**src/rtl/mac_pkg.sv**
```systemverilog
// Shared definitions for the MAC sequencer: FSM state encoding and datapath constants.
package mac_pkg;

    typedef enum logic [2:0] {
        ST_INIT,
        ST_IDLE,
        ST_FETCH,
        ST_TAIL,
        ST_FLUSH,
        ST_DRAIN,
        ST_DONE
    } state_e;

    localparam int KERNEL_SIZE_DEFAULT = 7 * 7;
    localparam int PSUM_WIDTH          = 32;
    localparam int INIT_CYCLES         = 3;

endpackage

```
**src/rtl/mac_seq_ctrl.sv**
```systemverilog
// Sequencer that streams one kernel of scratchpad operands into a pipelined MAC and returns the sum.
// Optional feature: define MAC_SEQ_CTRL_RELU_EN to clamp negative results to zero at capture.
module mac_seq_ctrl
    import mac_pkg::*;
#(
    parameter int DATA_BITWIDTH = 8,
    parameter int KERNEL_SIZE   = KERNEL_SIZE_DEFAULT,
    parameter int ADDR_BITWIDTH = 6
) (
    input  logic                     clk,
    input  logic                     rst,
    input  logic                     start,
    output logic                     start_ready,
    input  logic [ADDR_BITWIDTH-1:0] base_addr,
    output logic                     spad_ren,
    output logic [ADDR_BITWIDTH-1:0] spad_raddr,
    input  logic [DATA_BITWIDTH-1:0] spad_iact,
    input  logic [DATA_BITWIDTH-1:0] spad_wght,
    output logic                     en_MAC_din,
    output logic                     en_MAC_dout,
    output logic [DATA_BITWIDTH-1:0] mac_iact,
    output logic [DATA_BITWIDTH-1:0] mac_wght,
    input  logic [PSUM_WIDTH-1:0]    mac_dout,
    output logic                     out_valid,
    input  logic                     out_ready,
    output logic [PSUM_WIDTH-1:0]    out_data,
    output logic                     busy
);

    localparam logic [ADDR_BITWIDTH-1:0] K_LAST    = ADDR_BITWIDTH'(KERNEL_SIZE - 1);
    localparam logic [1:0]               INIT_LAST = 2'(INIT_CYCLES - 1);

    state_e                     state_q, state_d;
    logic [1:0]                 cnt_q, cnt_d;
    logic [ADDR_BITWIDTH-1:0]   k_q, k_d;
    logic [ADDR_BITWIDTH-1:0]   spad_raddr_q, spad_raddr_d;
    logic                       spad_ren_q, spad_ren_d;
    logic                       data_beat_q, data_beat_d;
    logic                       en_din_q, en_din_d;
    logic                       en_dout_q, en_dout_d;
    logic                       start_ready_q, start_ready_d;
    logic                       busy_q, busy_d;
    logic                       out_valid_q, out_valid_d;
    logic [PSUM_WIDTH-1:0]      out_data_q, out_data_d;
    logic [PSUM_WIDTH-1:0]      capture_value;
    logic                       init_strobe;

    always_comb begin
`ifdef MAC_SEQ_CTRL_RELU_EN
        capture_value = mac_dout[PSUM_WIDTH-1] ? '0 : mac_dout;
`else
        capture_value = mac_dout;
`endif
    end

    always_comb begin
        state_d      = state_q;
        cnt_d        = cnt_q;
        k_d          = k_q;
        spad_raddr_d = spad_raddr_q;
        out_data_d   = out_data_q;
        init_strobe  = 1'b0;

        case (state_q)
            ST_INIT: begin
                // First INIT cycle pushes zero operands with dout enabled, wiping any stale psum.
                init_strobe = (cnt_q == 2'd0);
                if (cnt_q == INIT_LAST) begin
                    state_d = ST_IDLE;
                    cnt_d   = 2'd0;
                end else begin
                    cnt_d = cnt_q + 2'd1;
                end
            end
            ST_IDLE: begin
                if (start) begin
                    state_d      = ST_FETCH;
                    k_d          = '0;
                    spad_raddr_d = base_addr;
                end
            end
            ST_FETCH: begin
                if (k_q == K_LAST) begin
                    state_d = ST_TAIL;
                end else begin
                    k_d          = k_q + ADDR_BITWIDTH'(1);
                    spad_raddr_d = spad_raddr_q + ADDR_BITWIDTH'(1);
                end
            end
            ST_TAIL:  state_d = ST_FLUSH;
            ST_FLUSH: begin
                state_d = ST_DRAIN;
                cnt_d   = 2'd0;
            end
            ST_DRAIN: begin
                if (cnt_q == 2'd1) begin
                    state_d    = ST_DONE;
                    cnt_d      = 2'd0;
                    out_data_d = capture_value;
                end else begin
                    cnt_d = cnt_q + 2'd1;
                end
            end
            ST_DONE: begin
                if (out_ready) state_d = ST_IDLE;
            end
            default:  state_d = ST_INIT;
        endcase

        // Outputs are decoded from the next state so each registered strobe lines up with its state.
        spad_ren_d    = (state_d == ST_FETCH);
        data_beat_d   = spad_ren_q;
        en_din_d      = spad_ren_q || (state_d == ST_FLUSH) || init_strobe;
        en_dout_d     = (state_d == ST_FLUSH) || init_strobe;
        start_ready_d = (state_d == ST_IDLE);
        busy_d        = (state_d != ST_IDLE);
        out_valid_d   = (state_d == ST_DONE);
    end

    always_ff @(posedge clk) begin
        if (rst) begin
            state_q       <= ST_INIT;
            cnt_q         <= 2'd0;
            k_q           <= '0;
            spad_raddr_q  <= '0;
            spad_ren_q    <= 1'b0;
            data_beat_q   <= 1'b0;
            en_din_q      <= 1'b0;
            en_dout_q     <= 1'b0;
            start_ready_q <= 1'b0;
            busy_q        <= 1'b1;
            out_valid_q   <= 1'b0;
            out_data_q    <= '0;
        end else begin
            state_q       <= state_d;
            cnt_q         <= cnt_d;
            k_q           <= k_d;
            spad_raddr_q  <= spad_raddr_d;
            spad_ren_q    <= spad_ren_d;
            data_beat_q   <= data_beat_d;
            en_din_q      <= en_din_d;
            en_dout_q     <= en_dout_d;
            start_ready_q <= start_ready_d;
            busy_q        <= busy_d;
            out_valid_q   <= out_valid_d;
            out_data_q    <= out_data_d;
        end
    end

    // Operands are zero outside data beats, so flush and INIT beats feed zeros into the MAC.
    assign mac_iact    = data_beat_q ? spad_iact : '0;
    assign mac_wght    = data_beat_q ? spad_wght : '0;
    assign spad_ren    = spad_ren_q;
    assign spad_raddr  = spad_raddr_q;
    assign en_MAC_din  = en_din_q;
    assign en_MAC_dout = en_dout_q;
    assign start_ready = start_ready_q;
    assign busy        = busy_q;
    assign out_valid   = out_valid_q;
    assign out_data    = out_data_q;

endmodule

```
**config.mk**
```make
export PLATFORM = ihp-sg13g2
export DESIGN_NAME = mac_seq_ctrl
export DESIGN_NICKNAME = d
export VERILOG_FILES = /design/src/rtl/mac_pkg.sv /design/src/rtl/mac_seq_ctrl.sv
export SDC_FILE = /design/constraint.sdc
export NUM_CORES = 1
export LEC_CHECK = 0
export BUFFER_PORTS_ARGS = -buffer_cell sg13g2_buf_1
export CAP_MARGIN = 20
export CORE_MARGIN = 18
export CORE_UTILIZATION = 50
export DETAILED_ROUTE_END_ITERATION = 7
export PLACE_DENSITY = 0.81
export SKIP_CTS_REPAIR_TIMING = 1
export SLEW_MARGIN = 20
export SYNTH_ARGS = -nofsm -noshare
export SYNTH_HDL_FRONTEND = slang
export SYNTH_SLANG_ARGS = --single-unit
```
**constraint.sdc**
```tcl
create_clock -name clk -period 1.47 [get_ports clk]
set_input_delay 0.0735 -clock clk [delete_from_list [all_inputs] [get_ports clk]]
set_output_delay 0.0735 -clock clk [all_outputs]
set_load 0.01 [all_outputs]
```
# == Word level (Yosys, flattened, before mapping) ==
# Cells that the tools add are included.
# word_totals
ff_bits,56
in_bits,58
# classes
addsub,3
eq_ne,16
mux,18
reduce_logical,9
# op_table
op,count
2-to-1 mux 6 bit,4
one-hot mux 6 bit (2 select lines),2
one-hot mux 3 bit (7 select lines),1
2-to-1 mux 8 bit,2
equality test 3 bit (second input constant),5
2-to-1 mux 3 bit,5
adder 6 x 1 -> 6 bit (second input constant),2
equality test 3 x 2 -> 1 bit (second input constant),3
equality test 3 x 1 -> 1 bit (second input constant),2
equality test 6 bit (second input constant),1
one-hot mux 2 bit (3 select lines),1
2-to-1 mux 2 bit,2
inequality test 2 bit (second input constant),2
logical NOT 3 bit,1
logical OR 1 bit,3
inequality test 3 x 1 -> 1 bit (second input constant),1
AND reduction 3 bit,1
nonzero test 3 bit,1
adder 2 x 1 -> 2 bit (second input constant),1
equality test 2 x 1 -> 1 bit (second input constant),1
equality test 2 bit (second input constant),1
logical NOT 2 bit,1
AND reduction 2 bit,1
nonzero test 2 bit,1
2-to-1 mux 1 bit,1

# == Longest topological paths before layout ==
# Gate-level depths: netlist (run 1).
# logic_depth
word_depth,6
mapped_depth,7
depth_no_buf,5

# == Worst setup path after synthesis (run 1) ==
# OpenSTA, ideal clock, no wires.
# synth_timing
path_kind,register -> register
from,reg state_q[0]
to,reg spad_raddr_q[0] (netlist: spad_raddr[0])
arrival_time_ns,0.899
t_required_ns,1.330
setup_slack_ns,0.431
path_stages_with_launch,8
synth_period_minus_slack_ns,1.039
cell_sequence,dfrbpq_1 -> buf_8 -> nand2b_2 -> a21o_1 -> buf_4 -> a21oi_2 -> o21ai_1 -> a221oi_1
# synth_via
elab_chain_cells,3
elab_cells_between_ends,7
cone_classes,4 x eq/ne; 1 x mux; 2 x reduce/logical
# synth_rtl
element,line_no,text
start: declaration,mac_seq_ctrl.sv:33,"state_e state_q, state_d;"
start signal: assignment,mac_seq_ctrl.sv:135,state_q <= state_d;
equality test 3 x 2 -> 1 bit / equality test 3 x 1 -> 1 bit (equally long branches),mac_seq_ctrl.sv:64,case (state_q)
inequality test 2 bit (no line) / nonzero test 2 bit (equally long branches),-,
AND reduction 3 bit (no line),-,
end signal: assignment,mac_seq_ctrl.sv:138,spad_raddr_q <= spad_raddr_d;
end: declaration,mac_seq_ctrl.sv:36,"logic [ADDR_BITWIDTH-1:0] spad_raddr_q, spad_raddr_d;"
# Several ways; a longest one is shown, not always the timed one.
# A chain may end at the register's enable or synchronous reset.

# == Worst setup path after layout (run 1) ==
# layout_timing
from,reg state_q[0]
to,reg spad_raddr_q[3] (netlist: spad_raddr[3])
# Same word-level chain as after synthesis.

==> flow_summary.rst, run 1 <==
.. list-table::
   :header-rows: 1

   * - Metric
     - Value
   * - Final setup slack of the worst path
     - 0.190 ns
   * - Vias in the first global route
     - 2566
   * - Global-route usage over all layers
     - 0.0776
   * - Tightest slew margin relative to the limit
     - 0.857
   * - Worst-case vdd ir drop
     - 0.00772 V
   * - Worst setup path startpoint
     - state_q[0]$_SDFF_PP0_
   * - DR WL Metal3
     - 4990 um
   * - Fill cells
     - 478
   * - Portion of the post-synthesis area used by sequential elements
     - 0.550
   * - Weighted congestion reported at the end of routability-driven placement
     - 0.511
   * - Metal4 Routed Length
     - 116 um
   * - Number of I/O port buffers
     - 117
   * - Overflow after GRT
     - 0
   * - Fraction of layout cells with a size suffix above 1
     - 0.0288
   * - Tightest Pin Transition
     - 0.359 ns
   * - First-pass GRT wire length
     - 15900 um
   * - TritonCTS clock tree
     - done
   * - Type of the tightest min-delay check
     - in2reg
   * - Arrival time reported for the critical path endpoint
     - 1.38 ns
   * - Average footprint of a synthesized cell
     - 16.1 um2
   * - Number of sinks handled by clock tree synthesis
     - 56
   * - Leakage power
     - 0.219 uW
   * - Max Clk Rate
     - 0.781 GHz
   * - Via density per instance
     - 5.10
   * - Number of vias after detailed routing
     - 2656
   * - Boundary pin count
     - 118
   * - Number of antenna violations at the first check in global routing
     - 0
   * - Iteration-0 DRC Markers
     - 110
   * - Ant. Diodes
     - 0
   * - Type of element launching the critical path
     - flip-flop
   * - Inserted Clock Buffers
     - 9
   * - Pwr dens
     - 496 mW/mm2
   * - Clock latency on the worst-skew pair
     - 0.23 ns
   * - Number of max-fanout violations in the final report
     - 0
   * - Area share of the largest cell type after synthesis
     - 0.550
   * - Number of unique standard cell types used by synthesis
     - 31
   * - Critical path capture point type
     - flip-flop
   * - Final Non-Filler Cells
     - 521
   * - Setup slack on the worst flop-to-flop path
     - 0.19 ns
   * - Outcome
     - complete, no violations
   * - Die boundary height
     - 136 um
   * - Starting density of the core
     - 0.511
   * - Number of instances in the synthesized netlist
     - 310
   * - Final hold viol count
     - 0
   * - Final-report max-slew violation count
     - 0
   * - Half-perimeter wire length after placement
     - 8450 um
   * - Metal2 Routed Length
     - 5640 um
   * - Origin of the worst min-delay path
     - mac_dout[25]
   * - Post-Place Worst Slack
     - 0.215 ns
   * - CP Class
     - reg2reg
   * - Final Cycle Share
     - 0.871
   * - Dominant cell type by area after synthesis
     - sg13g2_dfrbpq_1
   * - Maximum buffer depth of the clock tree
     - 2
   * - Average detailed-routed wire length per instance
     - 20.6 um
   * - Worst reg2reg path startpoint
     - state_q[0]$_SDFF_PP0_
   * - Critical path data required time
     - 1.57 ns
   * - Post-layout min period
     - 1.28 ns
   * - Netlist area before placement
     - 0.00499 mm2
   * - Routed Antenna Nets
     - 0
   * - Top fanout value on the critical path
     - 8
   * - Cell Count Post-Placement
     - 491
   * - #FFs+latches synth
     - 56
   * - Util after Layout
     - 0.693
   * - Horizontal die dimension
     - 136 um
   * - Aggregate negative setup slack
     - 0 ns
   * - Tap cell count
     - 0
   * - Maximum number of pins on one net before global-route repair
     - 9
   * - Clock transition time at the flip-flop clock pins of the worst setup and hold paths
     - 0.05 ns
   * - Final routed DRC violation total
     - 0
   * - Synthesis-to-finish area growth
     - 35.6%
   * - Top cells by area in the synthesized netlist
     - sg13g2_dfrbpq_1 (55%), sg13g2_nand2_1 (11%), sg13g2_a21oi_1 (8.2%)
   * - Count of standard-cell rows
     - 26
   * - Number of warnings issued by yosys
     - 1
   * - Die area
     - 0.0185 mm2
   * - Area of the core
     - 0.00977 mm2
   * - Number of levels in the clock H-tree
     - 3
   * - Setup-violating endpoint count in the final report
     - 0
   * - Unrepaired setup endpoints after global routing
     - false
   * - Clock skew
     - 0.00905 ns
   * - Max-capacitance violation count
     - 0
   * - Clock Tree Root
     - sg13g2_buf_4
   * - Total wirelength of the detailed-routed design
     - 10700 um
   * - Count of TritonRoute iterations in the first routing pass
     - 4
   * - Fin nets
     - 581
## worst paths after layout
| path | endpoint | cells after the start |
|---|---|---|
| max | spad_raddr[3]$_SDFFE_PP0P_ | 7 |
| min | out_data[25]$_SDFFE_PP0P_ | 3 |
| max reg2reg | spad_raddr[3]$_SDFFE_PP0P_ | 7 |
| min reg2reg | data_beat_q$_SDFF_PP0_ | 1 |
## power by group
part | internal [uW] | switching [uW] | total [uW]
Sequential | 2220 | 66.1 | 2280
Clock | 226 | 308 | 535
Combinational | 249 | 292 | 541
Total | 2690 | 666 | 3360
## state kept, by name, summed over array words and instances (netlist names)
name         count
busy             1
cnt_q            2
data_beat_q      1
en_MAC_din       1
en_MAC_dout      1
k_q              6
out_data        32
out_valid        1
spad_raddr       6
spad_ren         1
start_ready      1
state_q          3
## Yosys cell counts
| cell type | number |
|---|---|
| sg13g2_a21o_1 | 5 |
| sg13g2_a21oi_1 | 45 |
| sg13g2_a21oi_2 | 2 |
| sg13g2_a221oi_1 | 5 |
| sg13g2_a22oi_1 | 2 |
| sg13g2_and2_1 | 23 |
| sg13g2_and4_1 | 1 |
| sg13g2_buf_1 | 16 |
| sg13g2_buf_2 | 3 |
| sg13g2_buf_4 | 1 |
| sg13g2_buf_8 | 1 |
| sg13g2_dfrbpq_1 | 56 |
| sg13g2_inv_1 | 10 |
| sg13g2_mux2_1 | 1 |
| sg13g2_nand2_1 | 74 |
| sg13g2_nand2b_1 | 6 |
| sg13g2_nand2b_2 | 1 |
| sg13g2_nand3_1 | 4 |
| sg13g2_nand3b_1 | 4 |
| sg13g2_nand4_1 | 4 |
| sg13g2_nor2_1 | 12 |
| sg13g2_nor2b_1 | 3 |
| sg13g2_nor3_1 | 10 |
| sg13g2_nor3_2 | 1 |
| sg13g2_nor4_2 | 1 |
| sg13g2_o21ai_1 | 11 |
| sg13g2_or2_1 | 2 |
| sg13g2_or3_1 | 1 |
| sg13g2_tiehi | 1 |
| sg13g2_xnor2_1 | 3 |
| sg13g2_xor2_1 | 1 |
## kinds of logic (layout without fill, tap and decap cells)
logic type / after synthesis / count (layout) / share of synthesized area
other: 1 / 56 / 0.00145
AOI/OAI and AO/OA: 70 / 70 / 0.139
xor gates and xnor gates: 4 / 4 / 0.0116
DFF: 56 / 56 / 0.550
muxes: 1 / 1 / 0.00364
and+or+nand+nor: 147 / 147 / 0.247
buffers and inverters: 31 / 187 / 0.0473
## stage by stage
| step | instance area, um2 | total power, uW | hold slack [ns] |
|---|---|---|---|
| final | 6770 | 3360 | 0.00961 |
| after global routing | 6770 | 3510 | 0.000621 |
| after CTS | 6420 | 3340 | -0.00849 |
| after detailed placement | 6290 | 2820 | 0.245 |
| after global placement | 6290 | 2810 | 0.237 |
| after floorplan | 5390 | 2670 | 0.179 |
## cell usage in the layout, fill, tap and decap left out, types with 6 or more instances in the layout
cell type             synthesis  layout
sg13g2_a21oi_1               45      45
sg13g2_and2_1                23      23
sg13g2_buf_1                 16     146
sg13g2_buf_4                  1       9
sg13g2_dfrbpq_1              56      56
sg13g2_dlygate4sd3_1          0      21
sg13g2_inv_1                 10      10
sg13g2_nand2_1               74      74
sg13g2_nand2b_1               6       6
sg13g2_nor2_1                12      12
sg13g2_nor3_1                10      10
sg13g2_o21ai_1               11      11
sg13g2_tiehi                  1      56
## per-layer routing
metal | share of wire | GRT usage | vias up
Metal1 | - | - | 1446
Metal2 | 0.52 | 0.195 | 1178
Metal3 | 0.46 | 0.124 | 32
Metal4 | 0.011 | 0 | 0
Metal5 | 0 | 0 | -
## final cells by class
type / instances / area, um2 / area share
repair buffers: 168 / 1430 / 0.211
multi-input cells: 222 / 2000 / 0.296
tie cells: 56 / 406 / 0.0601
inverters: 10 / 54.4 / 0.00805
clock buffers: 9 / 131 / 0.0193
flip-flops and latches: 56 / 2740 / 0.405
## critical path, cell delays in order, from the launching register on
cell	delay, ns
sg13g2_dfrbpq_1	0.22
sg13g2_buf_1	0.14
sg13g2_nand3b_1	0.13
sg13g2_a21o_1	0.22
sg13g2_a21oi_2	0.18
sg13g2_buf_1	0.14
sg13g2_o21ai_1	0.06
sg13g2_a21oi_1	0.07
(Power assumes the default switching activity.)
==> inputs of run 2 (changes only) <==
--- a/config.mk
+++ b/config.mk
@@ -5,6 +5,7 @@
 export SDC_FILE = /design/constraint.sdc
 export NUM_CORES = 1
 export LEC_CHECK = 0
+export ABC_AREA = 1
 export BUFFER_PORTS_ARGS = -buffer_cell sg13g2_buf_1
 export CAP_MARGIN = 20
 export CORE_MARGIN = 18
==> run 2 against run 1 <==
  * Maximum frequency is 0.77% higher
  * Sequential share of layout area is 2.1 points higher
  * Setup slack better by 0.0098 ns
  * Power is 1.3% lower
  * Largest cell class unchanged
  * Largest power group unchanged
  * Design area is 5.0% lower
  * Critical endpoint is now out_data[20]$_SDFFE_PP0P_
  * Routed wire length is 2.5% lower
==> flow_summary.rst, run 2 <==
.. list-table::
   :header-rows: 1

   * - Metric
     - Value
   * - Number of I/O port buffers
     - 117
   * - Synthesis-to-finish area growth
     - 27.6%
   * - DR WL Metal3
     - 4130 um
   * - Area share of the largest cell type after synthesis
     - 0.544
   * - Unrepaired setup endpoints after global routing
     - false
   * - Starting density of the core
     - 0.513
   * - Final-report max-slew violation count
     - 0
   * - Number of vias after detailed routing
     - 2591
   * - Weighted congestion reported at the end of routability-driven placement
     - 0.501
   * - Top cells by area in the synthesized netlist
     - sg13g2_dfrbpq_1 (54%), sg13g2_a21oi_1 (9.0%), sg13g2_nand2_1 (7.8%)
   * - Total wirelength of the detailed-routed design
     - 10500 um
   * - Highest-count cells in the layout ignoring fill and taps
     - sg13g2_buf_1 (141), sg13g2_inv_1 (70), sg13g2_dfrbpq_1 (56), sg13g2_tiehi (56), sg13g2_nand2_1 (54)
   * - Family with the most delay on the worst path
     - simple AND/OR/NAND/NOR gates
   * - Fin nets
     - 593
   * - Clock latency on the worst-skew pair
     - 0.23 ns
   * - Top sig layer
     - Metal4
   * - Most common cell after layout, fill and taps aside
     - sg13g2_buf_1
   * - Max-capacitance violation count
     - 0
   * - Clock skew
     - 0.00378 ns
   * - Share of the synthesized area in compound gates (AO/OA/AOI/OAI)
     - 0.165
   * - CP Class
     - reg2reg
   * - Origin of the worst min-delay path
     - mac_dout[16]
   * - Number of antenna violations at the first check in global routing
     - 0
   * - Tightest Pin Transition
     - 0.271 ns
   * - Portion of the post-synthesis area used by sequential elements
     - 0.544
   * - Final hold viol count
     - 0
   * - Setup-violating endpoint count in the final report
     - 0
   * - Util after Layout
     - 0.655
   * - Post-Place Worst Slack
     - 0.244 ns
   * - Die boundary height
     - 136 um
   * - Synth top cells by count
     - sg13g2_inv_1 (70), sg13g2_dfrbpq_1 (56), sg13g2_nand2_1 (54), sg13g2_a21oi_1 (50), sg13g2_o21ai_1 (40)
   * - Number of unique standard cell types used by synthesis
     - 24
   * - Multiplexer area fraction after synthesis
     - 0
   * - #FFs+latches synth
     - 56
   * - First-pass GRT wire length
     - 16200 um
   * - Pwr dens
     - 516 mW/mm2
   * - Count of TritonRoute iterations in the first routing pass
     - 4
   * - Average detailed-routed wire length per instance
     - 19.7 um
   * - Simple-gate portion of the synthesized area
     - 0.176
   * - Vias in the first global route
     - 2563
   * - Number of max-fanout violations in the final report
     - 0
   * - Number of instances in the synthesized netlist
     - 343
   * - Type of the tightest min-delay check
     - in2reg
   * - Iteration-0 DRC Markers
     - 164
   * - Count of standard-cell rows
     - 26
   * - Post-layout min period
     - 1.27 ns
   * - Clock transition time at the flip-flop clock pins of the worst setup and hold paths
     - 0.05 ns
   * - Maximum number of pins on one net before global-route repair
     - 9
   * - Type of element launching the critical path
     - flip-flop
   * - Area of the core
     - 0.00981 mm2
   * - Main combinational cell family by area after synthesis
     - simple AND/OR/NAND/NOR gates
   * - Critical path, cell by cell
     - nand2_1, nor2_1, nand2_1, buf_1, buf_1, o21ai_1, a21oi_1
   * - Post-synthesis share of cell area spent on xor and xnor gates
     - 0.00288
   * - Most repeated cell in the gate-level netlist after synthesis
     - sg13g2_inv_1
   * - Metal2 Routed Length
     - 6150 um
   * - Tap cell count
     - 0
   * - Worst Hold Path Cells
     - 3
   * - Slowest cell delay on critical path
     - 0.27 ns
   * - Boundary pin count
     - 118
   * - Clock Tree Root
     - sg13g2_buf_4
   * - Number of sinks handled by clock tree synthesis
     - 56
   * - Worst reg2reg path startpoint
     - state_q[2]$_SDFF_PP0_
   * - Horizontal die dimension
     - 136 um
   * - Number of levels in the clock H-tree
     - 3
   * - Overflow after GRT
     - 0
   * - TritonCTS clock tree
     - done
   * - Die area
     - 0.0186 mm2
   * - Max reg flops
     - 32
   * - Maximum buffer depth of the clock tree
     - 2
   * - Leakage power
     - 0.236 uW
   * - Final routed DRC violation total
     - 0
   * - Via density per instance
     - 4.86
   * - Library cell contributing the largest single delay on the critical path
     - sg13g2_dfrbpq_1
   * - Worst hold-check slack
     - 0.0346 ns
   * - Aggregate negative setup slack
     - 0 ns
   * - Hold worst-path end
     - out_data[16]$_SDFFE_PP0P_
   * - Half-perimeter wire length after placement
     - 8880 um
   * - Length in cells of the worst reg-to-reg path
     - 7
   * - Arrival time reported for the critical path endpoint
     - 1.38 ns
   * - Inserted Clock Buffers
     - 9
   * - Predominant post-synthesis flop cell
     - sg13g2_dfrbpq_1
   * - Max Clk Rate
     - 0.787 GHz
   * - Metal4 Routed Length
     - 198 um
   * - Tightest slew margin relative to the limit
     - 0.892
   * - Outcome
     - complete, no violations
   * - Critical path capture point type
     - flip-flop
   * - Number of warnings issued by yosys
     - 1
   * - R2r endpoint
     - out_data[20]$_SDFFE_PP0P_
   * - Dominant cell type by area after synthesis
     - sg13g2_dfrbpq_1
   * - Routed Antenna Nets
     - 0
   * - Final Cycle Share
     - 0.864
   * - Setup slack on the worst flop-to-flop path
     - 0.20 ns
   * - WP buf/inv
     - 2
   * - Worst-case vdd ir drop
     - 0.00323 V
   * - Fraction of layout cells with a size suffix above 1
     - 0.0263
   * - Final setup slack of the worst path
     - 0.200 ns
   * - Netlist area before placement
     - 0.00504 mm2
   * - Critical path data required time
     - 1.58 ns
   * - Top fanout value on the critical path
     - 8
   * - Average footprint of a synthesized cell
     - 14.7 um2
   * - Global-route usage over all layers
     - 0.0781
   * - Ant. Diodes
     - 0
run 2: through the flow:
step	instance area [um2]	std cells	total power, uW
5_1_grt	6430	533	3460
2_1_floorplan	5440	398	2650
4_1_cts	6430	533	3330
3_3_place_gp	6300	524	2800
6_report	6430	533	3320
3_5_place_dp	6300	524	2820
run 2: worst max path at each step:
stage	startpoint	endpoint	slack [ns]	depth (start not counted)
final	state_q[2]$_SDFF_PP0_	out_data[20]$_SDFFE_PP0P_	0.20	7
after detailed placement	state_q[0]$_SDFF_PP0_	spad_raddr[5]$_SDFFE_PP0P_	0.24	8
after floorplan	state_q[0]$_SDFF_PP0_	spad_raddr[3]$_SDFFE_PP0P_	0.47	6
after global placement	state_q[2]$_SDFF_PP0_	out_data[21]$_SDFFE_PP0P_	0.26	7
after CTS	state_q[0]$_SDFF_PP0_	spad_raddr[5]$_SDFFE_PP0P_	0.22	8
after global routing	state_q[2]$_SDFF_PP0_	start_ready$_SDFF_PP0_	0.05	10
run 2: cells by family (layout without fill, tap and decap cells):
logic type / Yosys count / in the layout
and+or+nand+nor: 108 / 108
AOI/OAI and AO/OA: 91 / 91
buffers and inverters: 86 / 221
DFF: 56 / 56
other: 1 / 56
xor gates and xnor gates: 1 / 1
run 2: power breakdown:
| group | switching [uW] | total [uW] | internal (uW) |
|---|---|---|---|
| registers | 65.8 | 2300 | 2230 |
| logic | 298 | 489 | 191 |
| clock network | 302 | 528 | 226 |
run 2: layout make-up:
type,instances,area [um2]
Fill cell,515,3380
Sequential cell,56,2740
Multi-Input combinational cell,200,1730
Timing Repair Buffer,142,1040
Tie cell,56,406
Inverter,70,381
Clock buffer,9,131
run 2: per-layer routing:
| metal | track usage | vias to the layer above |
|---|---|---|
| Metal3 | 0.104 | 37 |
| Metal2 | 0.223 | 1105 |
| Metal1 | - | 1449 |
| Metal5 | 0 | - |
| Metal4 | 0 | 0 |
run 2: worst register-to-register path, stage by stage (launching register included):
cell	delay [ns]
sg13g2_dfrbpq_1	0.27
sg13g2_nand2_1	0.18
sg13g2_nor2_1	0.11
sg13g2_nand2_1	0.11
sg13g2_buf_1	0.16
sg13g2_buf_1	0.15
sg13g2_o21ai_1	0.11
sg13g2_a21oi_1	0.05
==> inputs of run 3 (changes only) <==
--- a/config.mk
+++ b/config.mk
@@ -9,9 +9,11 @@
 export BUFFER_PORTS_ARGS = -buffer_cell sg13g2_buf_1
 export CAP_MARGIN = 20
 export CORE_MARGIN = 18
-export CORE_UTILIZATION = 50
+export CORE_UTILIZATION = 51
+export CTS_BUF_LIST = sg13g2_buf_2 sg13g2_buf_4 sg13g2_buf_8
+export CTS_CLUSTER_SIZE = 4
 export DETAILED_ROUTE_END_ITERATION = 7
-export PLACE_DENSITY = 0.81
+export PLACE_DENSITY = 0.82
 export SKIP_CTS_REPAIR_TIMING = 1
 export SLEW_MARGIN = 20
 export SYNTH_ARGS = -nofsm -noshare
==> run 3 against run 2 <==
  * Utilization increased by 0.69 points
  * Die area decreased by 1.4%
  * Worst hold slack improved by 0.0028 ns
  * Combinational power decreased by 0.8%
  * Sequential power about the same
  * Sequential cell count unchanged
  * Clock skew increased by 0.0015 ns
  * Clock-buffer cell count unchanged
  * Critical path type unchanged
  * Clock power about the same
  * Maximum frequency decreased by 0.85%
  * Power decreased by 0.24%
  * Design area about the same
==> flow_summary.rst, run 3 (synthesis results as in run 2) <==
.. list-table::
   :header-rows: 1

   * - Metric
     - Value
   * - Worst-case vdd ir drop
     - 0.00572 V
   * - Critical path capture point type
     - flip-flop
   * - Post-layout min period
     - 1.28 ns
   * - Horizontal die dimension
     - 135 um
   * - Outcome
     - complete, no violations
   * - Util after Layout
     - 0.662
   * - Weighted congestion reported at the end of routability-driven placement
     - 0.514
   * - Tap cell count
     - 0
   * - Synthesis-to-finish area growth
     - 27.7%
   * - Via density per instance
     - 4.92
   * - Number of vias after detailed routing
     - 2613
   * - Clock latency on the worst-skew pair
     - 0.23 ns
   * - Average detailed-routed wire length per instance
     - 19.9 um
   * - CP Class
     - reg2reg
   * - TritonCTS clock tree
     - done
   * - Type of the tightest min-delay check
     - in2reg
   * - Number of antenna violations at the first check in global routing
     - 0
   * - Final routed DRC violation total
     - 0
   * - Final-report max-slew violation count
     - 0
   * - Die area
     - 0.0183 mm2
   * - Arrival time reported for the critical path endpoint
     - 1.39 ns
   * - Unrepaired setup endpoints after global routing
     - false
   * - Number of levels in the clock H-tree
     - 3
   * - Maximum buffer depth of the clock tree
     - 2
   * - Count of standard-cell rows
     - 26
   * - Area of the core
     - 0.00972 mm2
   * - Tightest Pin Transition
     - 0.277 ns
   * - Fill cells
     - 525
   * - Origin of the worst min-delay path
     - mac_dout[30]
   * - Type of element launching the critical path
     - flip-flop
   * - Ant. Diodes
     - 0
   * - Area taken by multi-input logic gates
     - 0.00173 mm2
   * - Number of I/O port buffers
     - 117
   * - Slowest cell delay on critical path
     - 0.23 ns
   * - Top fanout value on the critical path
     - 8
   * - Starting density of the core
     - 0.518
   * - Clock transition time at the flip-flop clock pins of the worst setup and hold paths
     - 0.05 ns
   * - Overflow after GRT
     - 0
   * - Pwr dens
     - 514 mW/mm2
   * - Clock Tree Root
     - sg13g2_buf_4
   * - Setup-violating endpoint count in the final report
     - 0
   * - Worst setup path startpoint
     - state_q[0]$_SDFF_PP0_
   * - Register area
     - 0.00274 mm2
   * - Leakage power
     - 0.227 uW
   * - Routed Antenna Nets
     - 0
   * - Aggregate negative setup slack
     - 0 ns
   * - Final hold viol count
     - 0
   * - Library cell contributing the largest single delay on the critical path
     - sg13g2_dfrbpq_1
   * - Critical path data required time
     - 1.58 ns
   * - Clock skew
     - 0.00529 ns
   * - First-pass GRT wire length
     - 16300 um
   * - Worst hold-check slack
     - 0.0374 ns
   * - Most common cell after layout, fill and taps aside
     - sg13g2_buf_1
   * - Count of TritonRoute iterations in the first routing pass
     - 4
   * - Die boundary height
     - 135 um
   * - Boundary pin count
     - 118
   * - Total wirelength of the detailed-routed design
     - 10600 um
   * - Half-perimeter wire length after placement
     - 8880 um
   * - Max reg flops
     - 32
   * - Fraction of layout cells with a size suffix above 1
     - 0.0395
   * - Global-route usage over all layers
     - 0.0792
   * - Iteration-0 DRC Markers
     - 190
   * - Highest-count cells in the layout ignoring fill and taps
     - sg13g2_buf_1 (133), sg13g2_inv_1 (70), sg13g2_dfrbpq_1 (56), sg13g2_tiehi (56), sg13g2_nand2_1 (53)
   * - Number of sinks handled by clock tree synthesis
     - 56
   * - Final Cycle Share
     - 0.871
   * - Max-capacitance violation count
     - 0
   * - Maximum number of pins on one net before global-route repair
     - 9
   * - Number of max-fanout violations in the final report
     - 0
   * - Worst reg2reg path startpoint
     - state_q[0]$_SDFF_PP0_
   * - Tightest slew margin relative to the limit
     - 0.890
   * - Vias in the first global route
     - 2568
   * - Family with the most delay on the worst path
     - simple AND/OR/NAND/NOR gates
   * - Critical path, cell by cell
     - inv_1, nor3_1, nand2b_1, nor2b_1, nand2b_2, buf_1, a21oi_1, nor2_1
   * - Inserted Clock Buffers
     - 9
   * - Max Clk Rate
     - 0.781 GHz
   * - Fin nets
     - 591
   * - WP buf/inv
     - 2
[run 3: cell types whose count changed in the layout (fill, tap and decap cells not counted), sizes merged]
cell  delta
buf      -2
[run 3: worst reg2reg max path, stage by stage, from the launching register on]
cell,delay [ns]
sg13g2_dfrbpq_1,0.23
sg13g2_inv_1,0.11
sg13g2_nor3_1,0.18
sg13g2_nand2b_1,0.11
sg13g2_nor2b_1,0.12
sg13g2_nand2b_2,0.07
sg13g2_buf_1,0.18
sg13g2_a21oi_1,0.10
sg13g2_nor2_1,0.07
[run 3: per-layer routing]
layer / GRT usage / vias up / routed length, um
Metal5: 0 / - / 6
Metal4: 0.000521 / 3 / 203
Metal3: 0.114 / 49 / 4480
Metal2: 0.215 / 1115 / 5890
Metal1: - / 1446 / -
[run 3: layout make-up]
cell class / instances / area share
clock buffers: 9 / 0.0203
inverters: 70 / 0.0592
multi-input cells: 200 / 0.270
flip-flops and latches: 56 / 0.426
tie cells: 56 / 0.0632
repair buffers: 140 / 0.162
[run 3: power by group]
| part | internal, uW | switching [uW] | total (uW) |
|---|---|---|---|
| registers | 2230 | 63.7 | 2300 |
| clock network | 226 | 300 | 526 |
| logic | 189 | 296 | 485 |
[run 3: path summary, 6_finish.rpt]
kind | to | slack [ns] | depth (start not counted)
worst max-delay path | k_q[3]$_SDFFE_PP0P_ | 0.19 | 8
worst min-delay path | out_data[30]$_SDFFE_PP0P_ | 0.04 | 3
worst max register to register | k_q[3]$_SDFFE_PP0P_ | 0.19 | 8
worst min register to register | out_data[3]$_SDFFE_PP0P_ | 0.29 | 2
[run 3: metrics by stage]
step,std cells,total power [uW],setup WS [ns],instance area (um2)
6_report,531,3310,0.189,6440
5_1_grt,531,3460,0.0519,6440
4_1_cts,531,3330,0.130,6430
3_5_place_dp,522,2810,0.152,6300
3_3_place_gp,522,2790,0.162,6300
2_1_floorplan,398,2650,0.475,5440
